`src/rtl/mem_arbiter_pkg.sv`:
```
// rtl/mem_arbiter_pkg.sv - shared types and grant helper for the fetch/data memory arbiter
package mem_arbiter_pkg;

    typedef enum logic [1:0] {
        IDLE,
        FETCH,
        DATA
    } arb_state_t;

    typedef enum logic {
        GNT_FETCH,
        GNT_DATA
    } grant_t;

    // Round-robin pick: on a tie the requester not served last wins.
    // Only meaningful when at least one requester is eligible.
    function automatic grant_t pick_grant(
        input logic   fetch_ok,
        input logic   data_ok,
        input grant_t last
    );
        if (fetch_ok && data_ok) begin
            return (last == GNT_FETCH) ? GNT_DATA : GNT_FETCH;
        end else if (data_ok) begin
            return GNT_DATA;
        end else begin
            return GNT_FETCH;
        end
    endfunction

endpackage

```
`src/rtl/mem_arbiter.sv`:
```
// rtl/mem_arbiter.sv - round-robin arbiter sharing one memory between fetch and data ports
module mem_arbiter
    import mem_arbiter_pkg::*;
#(
    parameter int n       = 16,
    parameter int TIMEOUT = 15
) (
    input  logic         clk,
    input  logic         reset,
    input  logic         if_req,
    input  logic [n-1:0] if_addr,
    output logic [n-1:0] if_rdata,
    output logic         if_ack,
    input  logic         d_req,
    input  logic         d_we,
    input  logic [n-1:0] d_addr,
    input  logic [n-1:0] d_wdata,
    output logic [n-1:0] d_rdata,
    output logic         d_ack,
    output logic         mem_req,
    output logic         mem_we,
    output logic [n-1:0] mem_addr,
    output logic [n-1:0] mem_wdata,
    input  logic [n-1:0] mem_rdata,
    input  logic         mem_ready,
    output logic         stall,
    output logic         err
);

    localparam int             WDW    = $clog2(TIMEOUT + 1);
    localparam logic [WDW-1:0] WD_MAX = WDW'(TIMEOUT);

    arb_state_t     state_q, state_d;
    grant_t         last_q, last_d;
    logic [WDW-1:0] wd_q, wd_d;

    logic           mem_req_d, mem_we_d;
    logic [n-1:0]   mem_addr_d, mem_wdata_d;
    logic           if_ack_d, d_ack_d, err_d;
    logic [n-1:0]   if_rdata_d, d_rdata_d;

    logic           if_elig, d_elig;
    grant_t         winner;

    // The ack cycle masks a still-high request so one request yields one access.
    assign if_elig = if_req && !if_ack;
    assign d_elig  = d_req && !d_ack;
    assign winner  = pick_grant(if_elig, d_elig, last_q);

    // Requester is stalled from request until its ack pulse.
    assign stall = (if_req && !if_ack) || (d_req && !d_ack);

    // Next-state logic: grant in IDLE, complete or abort in the grant states.
    always_comb begin
        state_d     = state_q;
        last_d      = last_q;
        wd_d        = wd_q;
        mem_req_d   = mem_req;
        mem_we_d    = mem_we;
        mem_addr_d  = mem_addr;
        mem_wdata_d = mem_wdata;
        if_rdata_d  = if_rdata;
        d_rdata_d   = d_rdata;
        if_ack_d    = 1'b0;
        d_ack_d     = 1'b0;
        err_d       = 1'b0;

        case (state_q)
            IDLE: begin
                // mem_ready is ignored here; only a fresh request starts an access.
                if (if_elig || d_elig) begin
                    mem_req_d = 1'b1;
                    wd_d      = '0;
                    last_d    = winner;
                    if (winner == GNT_DATA) begin
                        state_d     = DATA;
                        mem_we_d    = d_we;
                        mem_addr_d  = d_addr;
                        mem_wdata_d = d_wdata;
                    end else begin
                        state_d    = FETCH;
                        mem_we_d   = 1'b0;
                        mem_addr_d = if_addr;
                    end
                end
            end

            FETCH, DATA: begin
                // mem_ready takes priority over a timeout landing in the same cycle.
                if (mem_ready) begin
                    if (state_q == FETCH) begin
                        if_rdata_d = mem_rdata;
                        if_ack_d   = 1'b1;
                    end else begin
                        d_rdata_d = mem_rdata;
                        d_ack_d   = 1'b1;
                    end
                    mem_req_d = 1'b0;
                    mem_we_d  = 1'b0;
                    state_d   = IDLE;
                end else if (wd_q == WD_MAX) begin
                    // Abort: ack the stuck requester with err, leave its rdata alone.
                    if (state_q == FETCH) begin
                        if_ack_d = 1'b1;
                    end else begin
                        d_ack_d = 1'b1;
                    end
                    err_d     = 1'b1;
                    mem_req_d = 1'b0;
                    mem_we_d  = 1'b0;
                    state_d   = IDLE;
                end else begin
                    wd_d = wd_q + WDW'(1);
                end
            end

            default: begin
                state_d   = IDLE;
                mem_req_d = 1'b0;
                mem_we_d  = 1'b0;
            end
        endcase
    end

    // State and registered outputs; reset drops any access in flight silently.
    always_ff @(posedge clk) begin
        if (reset) begin
            state_q   <= IDLE;
            last_q    <= GNT_DATA;
            wd_q      <= '0;
            mem_req   <= 1'b0;
            mem_we    <= 1'b0;
            mem_addr  <= '0;
            mem_wdata <= '0;
            if_rdata  <= '0;
            d_rdata   <= '0;
            if_ack    <= 1'b0;
            d_ack     <= 1'b0;
            err       <= 1'b0;
        end else begin
            state_q   <= state_d;
            last_q    <= last_d;
            wd_q      <= wd_d;
            mem_req   <= mem_req_d;
            mem_we    <= mem_we_d;
            mem_addr  <= mem_addr_d;
            mem_wdata <= mem_wdata_d;
            if_rdata  <= if_rdata_d;
            d_rdata   <= d_rdata_d;
            if_ack    <= if_ack_d;
            d_ack     <= d_ack_d;
            err       <= err_d;
        end
    end

endmodule

```
`config.mk`:
```
export PLATFORM = asap7
export DESIGN_NAME = mem_arbiter
export DESIGN_NICKNAME = d
export VERILOG_FILES = /design/src/rtl/mem_arbiter_pkg.sv /design/src/rtl/mem_arbiter.sv
export SDC_FILE = /design/constraint.sdc
export NUM_CORES = 1
export LEC_CHECK = 0
export BUFFER_PORTS_ARGS = -buffer_cell BUFx2_ASAP7_75t_R
export CORE_ASPECT_RATIO = 0.6
export CORE_MARGIN = 1.5
export CORE_UTILIZATION = 31
export CORNER = BC
export CTS_BUF_LIST = BUFx4_ASAP7_75t_R BUFx8_ASAP7_75t_R
export DETAILED_ROUTE_END_ITERATION = 8
export HOLD_SLACK_MARGIN = 5.0
export MAX_ROUTING_LAYER = M5
export PLACE_DENSITY_LB_ADDON = 0.1
export RECOVER_POWER = 50
export SYNTH_ARGS = -nofsm -noshare
export SYNTH_HDL_FRONTEND = slang
export SYNTH_SLANG_ARGS = --single-unit
```
`constraint.sdc`:
```
# times in ps, capacitances in fF
create_clock -name clk -period 270 [get_ports clk]
set_input_delay 27 -clock clk [delete_from_list [all_inputs] [get_ports clk]]
set_output_delay 27 -clock clk [all_outputs]
set_load 10 [all_outputs]
```
Word level (Yosys, flattened, before mapping)
Cells that the tools add are included.
{"block": "op_classes", "addsub": 1, "eq_ne": 7, "mux": 27, "bitwise": 2, "reduce_logical": 17}
{"op": "$mux 16", "n": 1}
{"op": "$mux 1", "n": 15}
{"op": "$mux 4", "n": 3}
{"op": "$reduce_and 3->1", "n": 3}
{"op": "$mux 2", "n": 4}
{"op": "$pmux 4 s2", "n": 1}
{"op": "$ne 2x2->1 const B", "n": 3}
{"op": "$add 4x1->4 const B", "n": 1}
{"op": "$eq 4x4->1 const B", "n": 1}
{"op": "$pmux 1 s2", "n": 2}
{"op": "$pmux 2 s2", "n": 1}
{"op": "$reduce_and 2->1", "n": 2}
{"op": "$reduce_and 4->1", "n": 1}
{"op": "$reduce_or 2->1", "n": 2}
{"op": "$logic_and 1x1->1", "n": 3}
{"op": "$ne 3x3->1 const B", "n": 1}
{"op": "$reduce_or 3->1", "n": 1}
{"op": "$eq 2x1->1 const B", "n": 1}
{"op": "$eq 2x2->1 const B", "n": 1}
{"op": "$logic_not 1->1", "n": 2}
{"op": "$logic_not 2->1", "n": 1}
{"op": "$not 1->1", "n": 2}
{"op": "$reduce_bool 2->1", "n": 1}
{"op": "$logic_or 1x1->1", "n": 1}
{"block": "word_totals", "regBits": 76, "inputBits": 70, "out_inout_bits": 70}

Longest topological paths before layout
Gate-level depths: netlist (run 1).
{"block": "depth", "depth_word": 7, "mapped_depth": 7}

Worst setup path after synthesis (run 1)
OpenSTA, ideal clock, no wires.
{"block": "synth_timing", "kind": "register -> register", "startpoint": "register if_ack", "endpoint": "register mem_addr[10]", "setup_ps": 15.0, "arrival_time_ps": 163.8, "slack_ps": 91.2, "path_stages_with_launch": 7, "path_buffers": 2, "synth_period_minus_slack_ps": 178.8, "cell_sequence": "DFFHQNx1 AO22x1 BUFx2 NAND2x1 BUFx2 AO32x1 AO21x2"}
{"element": "start: declaration", "line_no": "mem_arbiter.sv:13", "text": "output logic if_ack,"}
{"element": "start signal: assignment", "line_no": "mem_arbiter.sv:150", "text": "if_ack <= if_ack_d;"}
{"element": "$logic_not 1->1"}
{"element": "$logic_and 1x1->1"}
{"element": "$logic_or 1x1->1"}
{"element": "named net stall", "line_no": "mem_arbiter.sv:26", "text": "output logic stall,"}
{"element": "$reduce_and 2->1 (no line)"}
{"element": "end signal: assignment", "line_no": "mem_arbiter.sv:146", "text": "mem_addr <= mem_addr_d;"}
{"element": "end: declaration", "line_no": "mem_arbiter.sv:22", "text": "output logic [n-1:0] mem_addr,"}
The timed path passes the listed nets, and every way through them passes these cells.
A chain may end at the register's enable or synchronous reset.

Worst setup path in the final report (run 1)
{"block": "layout_timing", "startpoint": "register state_q[1]", "endpoint": "register mem_addr[7]"}
{"block": "layout_via", "elab_chain_len": 2}
{"element": "start: declaration", "line_no": "mem_arbiter.sv:33", "text": "arb_state_t state_q, state_d;"}
{"element": "start signal: assignment", "line_no": "mem_arbiter.sv:141", "text": "state_q <= state_d;"}
{"element": "$logic_not 2->1", "line_no": "mem_arbiter.sv:68", "text": "case (state_q)"}
{"element": "$reduce_and 2->1 (no line)"}
No other way between the ends.

==> impl_summary.txt, run 1 <==
----------------------------------------------------
[Outcome]
  Result of the run ... finished clean

[Finish]
  Fraction of final layout cells with drive strength greater than 1 ... 54.7%
  Filler instances ... 822
  Ant diodes ... 0
  Post-route cell area ... 64.1 um2
  Area growth from synthesis to layout ... 33.8%
  Final Net Count ... 633
  Most common cell after layout, fill and taps aside ... BUFx2
  Commonest cells after routing, fill and taps aside ... BUFx2 (199), INVx1 (79), DFFHQNx1 (76), OA211x2 (54), NAND2x1 (39)
  Final core area utilization ... 42.4%

[Logic synthesis]
  Register area share after synthesis ... 46.3%
  Per-instance average area after synthesis ... 0.128 um2
  Area share of and/or/nand/nor cells after synthesis ... 19.0%
  Area fraction of the dominant cell type after synthesis ... 46.3%
  Xor and xnor fraction of the mapped netlist area ... 0.670%
  Async S/R FF share, synth ... 0%
  Leading register cell type out of synthesis ... DFFHQNx1
  Post-Synthesis Net Count ... 443
  Fraction of the mapped netlist area in compound gates ... 22.2%
  Cell types with the largest area share after synthesis ... DFFHQNx1 (46%), OA211x2 (13%), INVx1 (7.2%)
  Post-Syn Instances ... 373
  Total of warnings raised by yosys ... 1
  Summed instance area of the synthesized netlist ... 47.9 um2
  Count of different cell masters after synthesis ... 27
  Synthesized-area fraction occupied by adder cells ... 0%
  Biggest area consumer among synthesized cells ... DFFHQNx1
  Dominant combinational cell family by area after synthesis ... compound AO/OA/AOI/OAI gates
  Register bit count reported by yosys ... 76

[Clock network]
  Clock latency on the worst-skew pair ... 47 ps
  Number of H-tree branching levels ... 3
  Post-CTS setup repair buffer count ... 0
  Clock tree root driver cell ... BUFx4
  Clock edge transition at the registers on the reported setup and hold paths ... 18 ps
  Clock net sink count ... 76
  Max Root-Sink Buffers ... 2
  CTS tree ... built
  TritonCTS Buffers ... 9

[Route]
  Drt drc ... 0
  DR WL/cell ... 1.92 um
  Count of routing violations after the opening detailed-route iteration ... 74
  M4 WL ... 78 um
  Average vias per placed instance ... 6.25
  Final routed wirelength across all metal layers ... 1220 um
  Via count ... 3,979
  Routed length on M2 ... 524 um
  Number of iterations in the first detailed-routing pass ... 4
  Number of antenna-violating nets in the routed design ... 0
  Amount of wire on M3 after detailed routing ... 505 um

[Global routing]
  Vias in the first global route ... 3,952
  GR Util All Layers ... 7.93%
  Largest net degree at the start of global routing ... 33
  Overflow after GRT ... 0
  First-pass GRT wire length ... 1900 um

[Worst setup path]
  Count of cells along the worst register-to-register path ... 5
  Cell family contributing the most delay on the critical path ... compound AO/OA/AOI/OAI gates
  CP Data Arrival Time ... 260 ps
  CP peak stage delay ... 58 ps
  Count of buffer and inverter cells on the critical path ... 1
  Critical Path Start Type ... register
  Critical path data required time ... 315 ps
  Critical Path Stages ... 5
  Critical Path Slowest Stage Cell ... DFFHQNx1
  Cells along the critical path ... AND2x2 > OA211x2 > AND2x4 > AO221x1 > BUFx2
  Max Fanout on Critical Path ... 18
  Crit. End Element ... register
  Classification of the worst setup path ... register to register

[Floorplan]
  Height of the die ... 12.6 um
  Die Span X ... 19.0 um
  Placeable Area ... 151 um2
  Total number of placement rows ... 35
  Die ar. ... 241 um2
  IO Pins ... 140
  Starting utilization of the core area ... 31.7%

[Timing]
  Fin Clk Skew ... 3.08 ps
  Final setup violation count ... 0
  Pins Over Slew Limit ... 0
  Setup Total Neg Slack ... 0 ps
  Final count of hold timing violations ... 0
  Crit share post-route ... 79.6%
  RSZ-0062 raised after global routing ... no
  Max Freq ... 4650 MHz
  Actual transition at the worst max-transition pin ... 83.4 ps
  Post-layout minimum cycle time ... 215 ps
  Rel. slew slack ... 73.9%

[Placed design]
  Dpl cell area ... 58.4 um2
  DPL Wire Length ... 892 um
  Port Buf Inserts ... 139
  Gpl congestion ... 0.559

[Hold path]
  Type of the tightest min-delay check ... input port to register
  Worst Hold Path Cells ... 3

[Pwr]
  Worst vdd ir ... 4.72 mV
  Areal power density over the cells ... 17,500 nW/um2
  Leakage component of the power ... 38.8 nW
  Overall power after layout ... 1.12 mW

[Run]
  Number of max-cap violations ... 0

----------------------------------------------------
-- cells in the mapped netlist, types with 3 or more instances --
library cell and count:
AND3x1 3, AO221x1 4, BUFx3 3, OR3x1 4, BUFx2 19, NOR2x1 18
OA211x2 54, BUFx6f 4, OR4x1 6, AO21x1 4, DFFHQNx1 76, INVx1 79
AO32x1 14, OR2x2 16, NAND2x1 39, AO21x2 10, AND2x2 5
-- worst min-delay path, stage by stage --
cell,delay (ps)
BUFx2,10
AO32x1,16
AO21x2,14
-- sequential cells by signal, indices dropped and copies added, names as in the netlist --
signal	cells
d_ack	1
wd_q	4
if_rdata	16
last_q	1
mem_we	1
mem_wdata	16
state_q	2
err	1
mem_req	1
d_rdata	16
mem_addr	16
if_ack	1
-- timing repair --
action / CTS / global route
endpoints found under the setup margin: 0 / 0
endpoints found under the hold margin: 50 / 6
gates resized for setup: 0 / 0
hold buffers: 53 / 7
-- routing by layer --
metal	part of all wire, %	vias to the layer above	GRT usage, %
M3	41	221	10.7
M4	6.4	119	2.14
M2	43	2028	13.7
M1	-	1611	-
M6	0	0	-
M5	9.1	0	3.57
M7	0	-	-
-- worst paths after layout --
path	slack (ps)	end	start
hold reg to reg	38	wd_q[3]	wd_q[3]
setup reg to reg	55	mem_addr[7]	state_q[1]
setup / recovery	55	mem_addr[7]	state_q[1]
hold / removal	7	mem_addr[10]	if_addr[10]
-- cell families (layout without fill, tap and decap cells) --
family,count (synthesis),after routing
xor+xnor,2,2
buf+inv,105,299
simple gates,99,99
flops,76,76
compound gates,91,91
-- stage by stage --
stage	std cells	hold WS, ps	setup slack, ps
2_1_floorplan	373	30.6	91.2
6_report	637	7.38	55.1
5_1_grt	637	5.08	47.5
3_5_place_dp	562	38.4	69.8
3_3_place_gp	562	38.3	71.2
4_1_cts	630	5.06	59.8
-- power breakdown --
group          switching (mW)  internal (mW)
clock                   0.143          0.109
combinational           0.221          0.138
sequential             0.0253          0.483
total                   0.389          0.730
-- layout make-up --
| type | count | area (um2) | share of cell area, % |
|---|---|---|---|
| sequential | 76 | 22.2 | 34.6 |
| timing repair buffer | 205 | 15.0 | 23.5 |
| clock inverter | 3 | 0.175 | 0.273 |
| tap | 70 | 2.04 | 3.19 |
| clock buffer | 12 | 1.22 | 1.91 |
| multi-input combinational | 192 | 20.0 | 31.2 |
| inverter | 79 | 3.46 | 5.39 |
No activity file was read; power rests on OpenSTA's default activity.
==> run 2: changes to the inputs <==
--- a/config.mk
+++ b/config.mk
@@ -5,6 +5,7 @@
 export SDC_FILE = /design/constraint.sdc
 export NUM_CORES = 1
 export LEC_CHECK = 0
+export ABC_AREA = 1
 export BUFFER_PORTS_ARGS = -buffer_cell BUFx2_ASAP7_75t_R
 export CORE_ASPECT_RATIO = 0.6
 export CORE_MARGIN = 1.5
==> constraint.sdc (replaced) <==
# times in ps, capacitances in fF
create_clock -name clk -period 210 [get_ports clk]
set_input_delay 21 -clock clk [delete_from_list [all_inputs] [get_ports clk]]
set_output_delay 21 -clock clk [all_outputs]
set_load 10 [all_outputs]
==> run 2 against run 1 <==
Critical path depth up 3. Die area rose by 6.7%. Sequential share of layout area down 4.8 points. Area after synthesis is 8.4% higher. Clock skew decreased by 0.48 ps. First-iteration DRC count down 8.1%. Design area increased by 16%. Maximum frequency rose by 9.2%. Largest power group unchanged.
==> impl_summary.txt, run 2 <==
----------------------------------------------------
[Outcome]
  Result of the run ... finished clean

[Finish]
  Commonest cells after routing, fill and taps aside ... BUFx2 (267), INVx1 (105), DFFHQNx1 (76), NAND2x1 (66), AOI21x1 (57)
  Area growth from synthesis to layout ... 43.0%
  Post-route cell area ... 74.3 um2
  Fraction of final layout cells with drive strength greater than 1 ... 48.3%
  Filler instances ... 903
  Most common cell after layout, fill and taps aside ... BUFx2
  Final Net Count ... 763
  Ant diodes ... 0

[Worst setup path]
  Crit. End Element ... register
  Reg2Reg Launch Point ... d_ack
  Max Fanout on Critical Path ... 12
  Critical Path Start Type ... register
  Classification of the worst setup path ... register to register
  Critical Path Slowest Stage Cell ... DFFHQNx1
  CP peak stage delay ... 45 ps
  Critical path data required time ... 249 ps
  Flop2flop setup slack ... 13 ps
  CP Data Arrival Time ... 236 ps
  Cells along the critical path ... NAND2x2 > INVx4 > OAI21x1 > BUFx3 > AND2x2 > NAND2x1 > AOI21x1 > BUFx2
  Origin of the worst setup path ... d_ack

[Logic synthesis]
  Post-Syn Instances ... 426
  Cell types with the largest area share after synthesis ... DFFHQNx1 (43%), AOI21x1 (13%), NAND2x1 (11%)
  Summed instance area of the synthesized netlist ... 51.9 um2
  Async S/R FF share, synth ... 0%
  Count of different cell masters after synthesis ... 21
  Biggest area consumer among synthesized cells ... DFFHQNx1
  Register bit count reported by yosys ... 76
  Register area share after synthesis ... 42.7%
  Per-instance average area after synthesis ... 0.122 um2
  Leading register cell type out of synthesis ... DFFHQNx1
  Top cell types by occurrence after synthesis ... INVx1 (105), DFFHQNx1 (76), NAND2x1 (66), AOI21x1 (57), OA211x2 (32)
  Most frequently used cell type in the post-synthesis netlist ... INVx1
  Post-Synthesis Net Count ... 496
  Total of warnings raised by yosys ... 1
  Area fraction of the dominant cell type after synthesis ... 42.7%

[Placed design]
  Gpl congestion ... 0.569
  Dpl cell area ... 63.5 um2
  DPL Wire Length ... 938 um
  Port Buf Inserts ... 139

[Floorplan]
  Placeable Area ... 162 um2
  Die Span X ... 19.7 um
  Total number of placement rows ... 36
  Height of the die ... 13.0 um
  Die ar. ... 257 um2
  IO Pins ... 140
  Starting utilization of the core area ... 32.0%

[Pwr]
  Part of the total power dissipated in combinational logic ... 36.7%
  Worst vdd ir ... 5.91 mV
  Relative contribution of sequential cells to total power ... 42.0%
  Clock group share of total power ... 21.3%
  Areal power density over the cells ... 20,800 nW/um2
  Overall power after layout ... 1.55 mW
  Pint ... 0.959 mW
  Psw ... 0.590 mW
  Switching share of power ... 38.1%
  Leakage component of the power ... 43.3 nW

[Route]
  Count of routing violations after the opening detailed-route iteration ... 68
  Via count ... 4,329
  Final routed wirelength across all metal layers ... 1270 um
  Drt drc ... 0
  Number of antenna-violating nets in the routed design ... 0
  DR WL/cell ... 1.65 um
  Number of iterations in the first detailed-routing pass ... 3
  Average vias per placed instance ... 5.64

[Timing]
  Pins Over Slew Limit ... 0
  Post-layout minimum cycle time ... 197 ps
  RSZ-0062 raised after global routing ... no
  Final setup violation count ... 0
  Setup Total Neg Slack ... 0 ps
  Fin Clk Skew ... 2.61 ps
  Actual transition at the worst max-transition pin ... 96.6 ps
  Final count of hold timing violations ... 0
  Crit share post-route ... 93.7%
  Max Freq ... 5080 MHz
  Rel. slew slack ... 69.8%

[Hold path]
  Start point of the worst min-delay path ... d_wdata[9]
  Type of the tightest min-delay check ... input port to register

[Global routing]
  Overflow after GRT ... 0
  Largest net degree at the start of global routing ... 55
  GR Util All Layers ... 7.92%
  First-pass GRT wire length ... 2010 um
  Vias in the first global route ... 4,388

[Run]
  Number of max-cap violations ... 0

[Clock network]
  CTS tree ... built
  Post-CTS setup repair buffer count ... 0
  Clock edge transition at the registers on the reported setup and hold paths ... 19 ps
  Max Root-Sink Buffers ... 2
  TritonCTS Buffers ... 9
  Clock latency on the worst-skew pair ... 47 ps
  Clock tree root driver cell ... BUFx4
  Clock net sink count ... 76
  Number of H-tree branching levels ... 3

----------------------------------------------------
==> run 2: power by group through the flow <==
stage,Combinational (mW),Sequential [mW],Clock (mW)
2_1_floorplan,0.403,0.668,0
3_3_place_gp,0.510,0.671,0
3_5_place_dp,0.511,0.671,0
4_1_cts,0.570,0.650,0.342
5_1_grt,0.593,0.652,0.358
6_report,0.568,0.650,0.330
==> run 2: area by class of cell <==
| cell class | count | area (um2) | share of cell area [%] |
|---|---|---|---|
| multi-input cells | 222 | 23.2 | 31.3 |
| flip-flops and latches | 76 | 22.2 | 29.8 |
| repair buffers | 277 | 20.6 | 27.8 |
| inverters | 107 | 4.74 | 6.38 |
| well taps | 72 | 2.10 | 2.83 |
| clock buffers | 10 | 1.09 | 1.47 |
| clock inverters | 4 | 0.321 | 0.432 |
==> run 2: kinds of logic after synthesis <==
group | share of synthesized area [%]
and+or+nand+nor | 17.7
AOI/OAI and AO/OA | 26.4
xor gates and xnor gates | 0.618
buffers and inverters | 12.6
DFF | 42.7
==> run 2: metrics by stage <==
step | hold slack, ps | setup slack (ps) | utilization (%) | instances
after floorplan | 22.6 | 29.0 | - | 426
after global placement | 35.0 | 24.2 | 39.2 | 626
after detailed placement | 35.3 | 24.8 | 39.2 | 626
after CTS | 5.01 | 13.2 | 45.5 | 762
after global routing | 5.11 | 3.96 | 45.8 | 768
final | 7.22 | 13.2 | 45.8 | 768
==> run 2: worst max-delay path, delay by kind of cell (launching register included) <==
kind / cells / cell delay [ps]
compound gates: 2 / 21
buf+inv: 3 / 51
flops: 1 / 45
simple gates: 3 / 69
==> run 2: path summary, 6_finish.rpt <==
kind,to,cells after the start
setup / recovery,mem_addr[10],8
hold / removal,mem_wdata[9],5
setup reg to reg,mem_addr[10],8
hold reg to reg,wd_q[3],1
==> run 2: what timing repair did <==
action	CTS	global route
gates resized for setup	0	0
hold buffers	122	6
endpoints found under the hold margin	66	6
endpoints found under the setup margin	0	0
==> run 2: metal layers <==
layer  vias to the layer above  global-route usage, %  part of all wire [%]  routed length, um
M3                         224                   10.3                    39                497
M1                        1842                      -                     -                  -
M5                           0                   2.45                   7.3                 93
M7                           -                      -                     0                  0
M6                           0                      -                     0                  0
M4                         100                   3.21                   9.6                122
M2                        2163                   14.1                    44                557
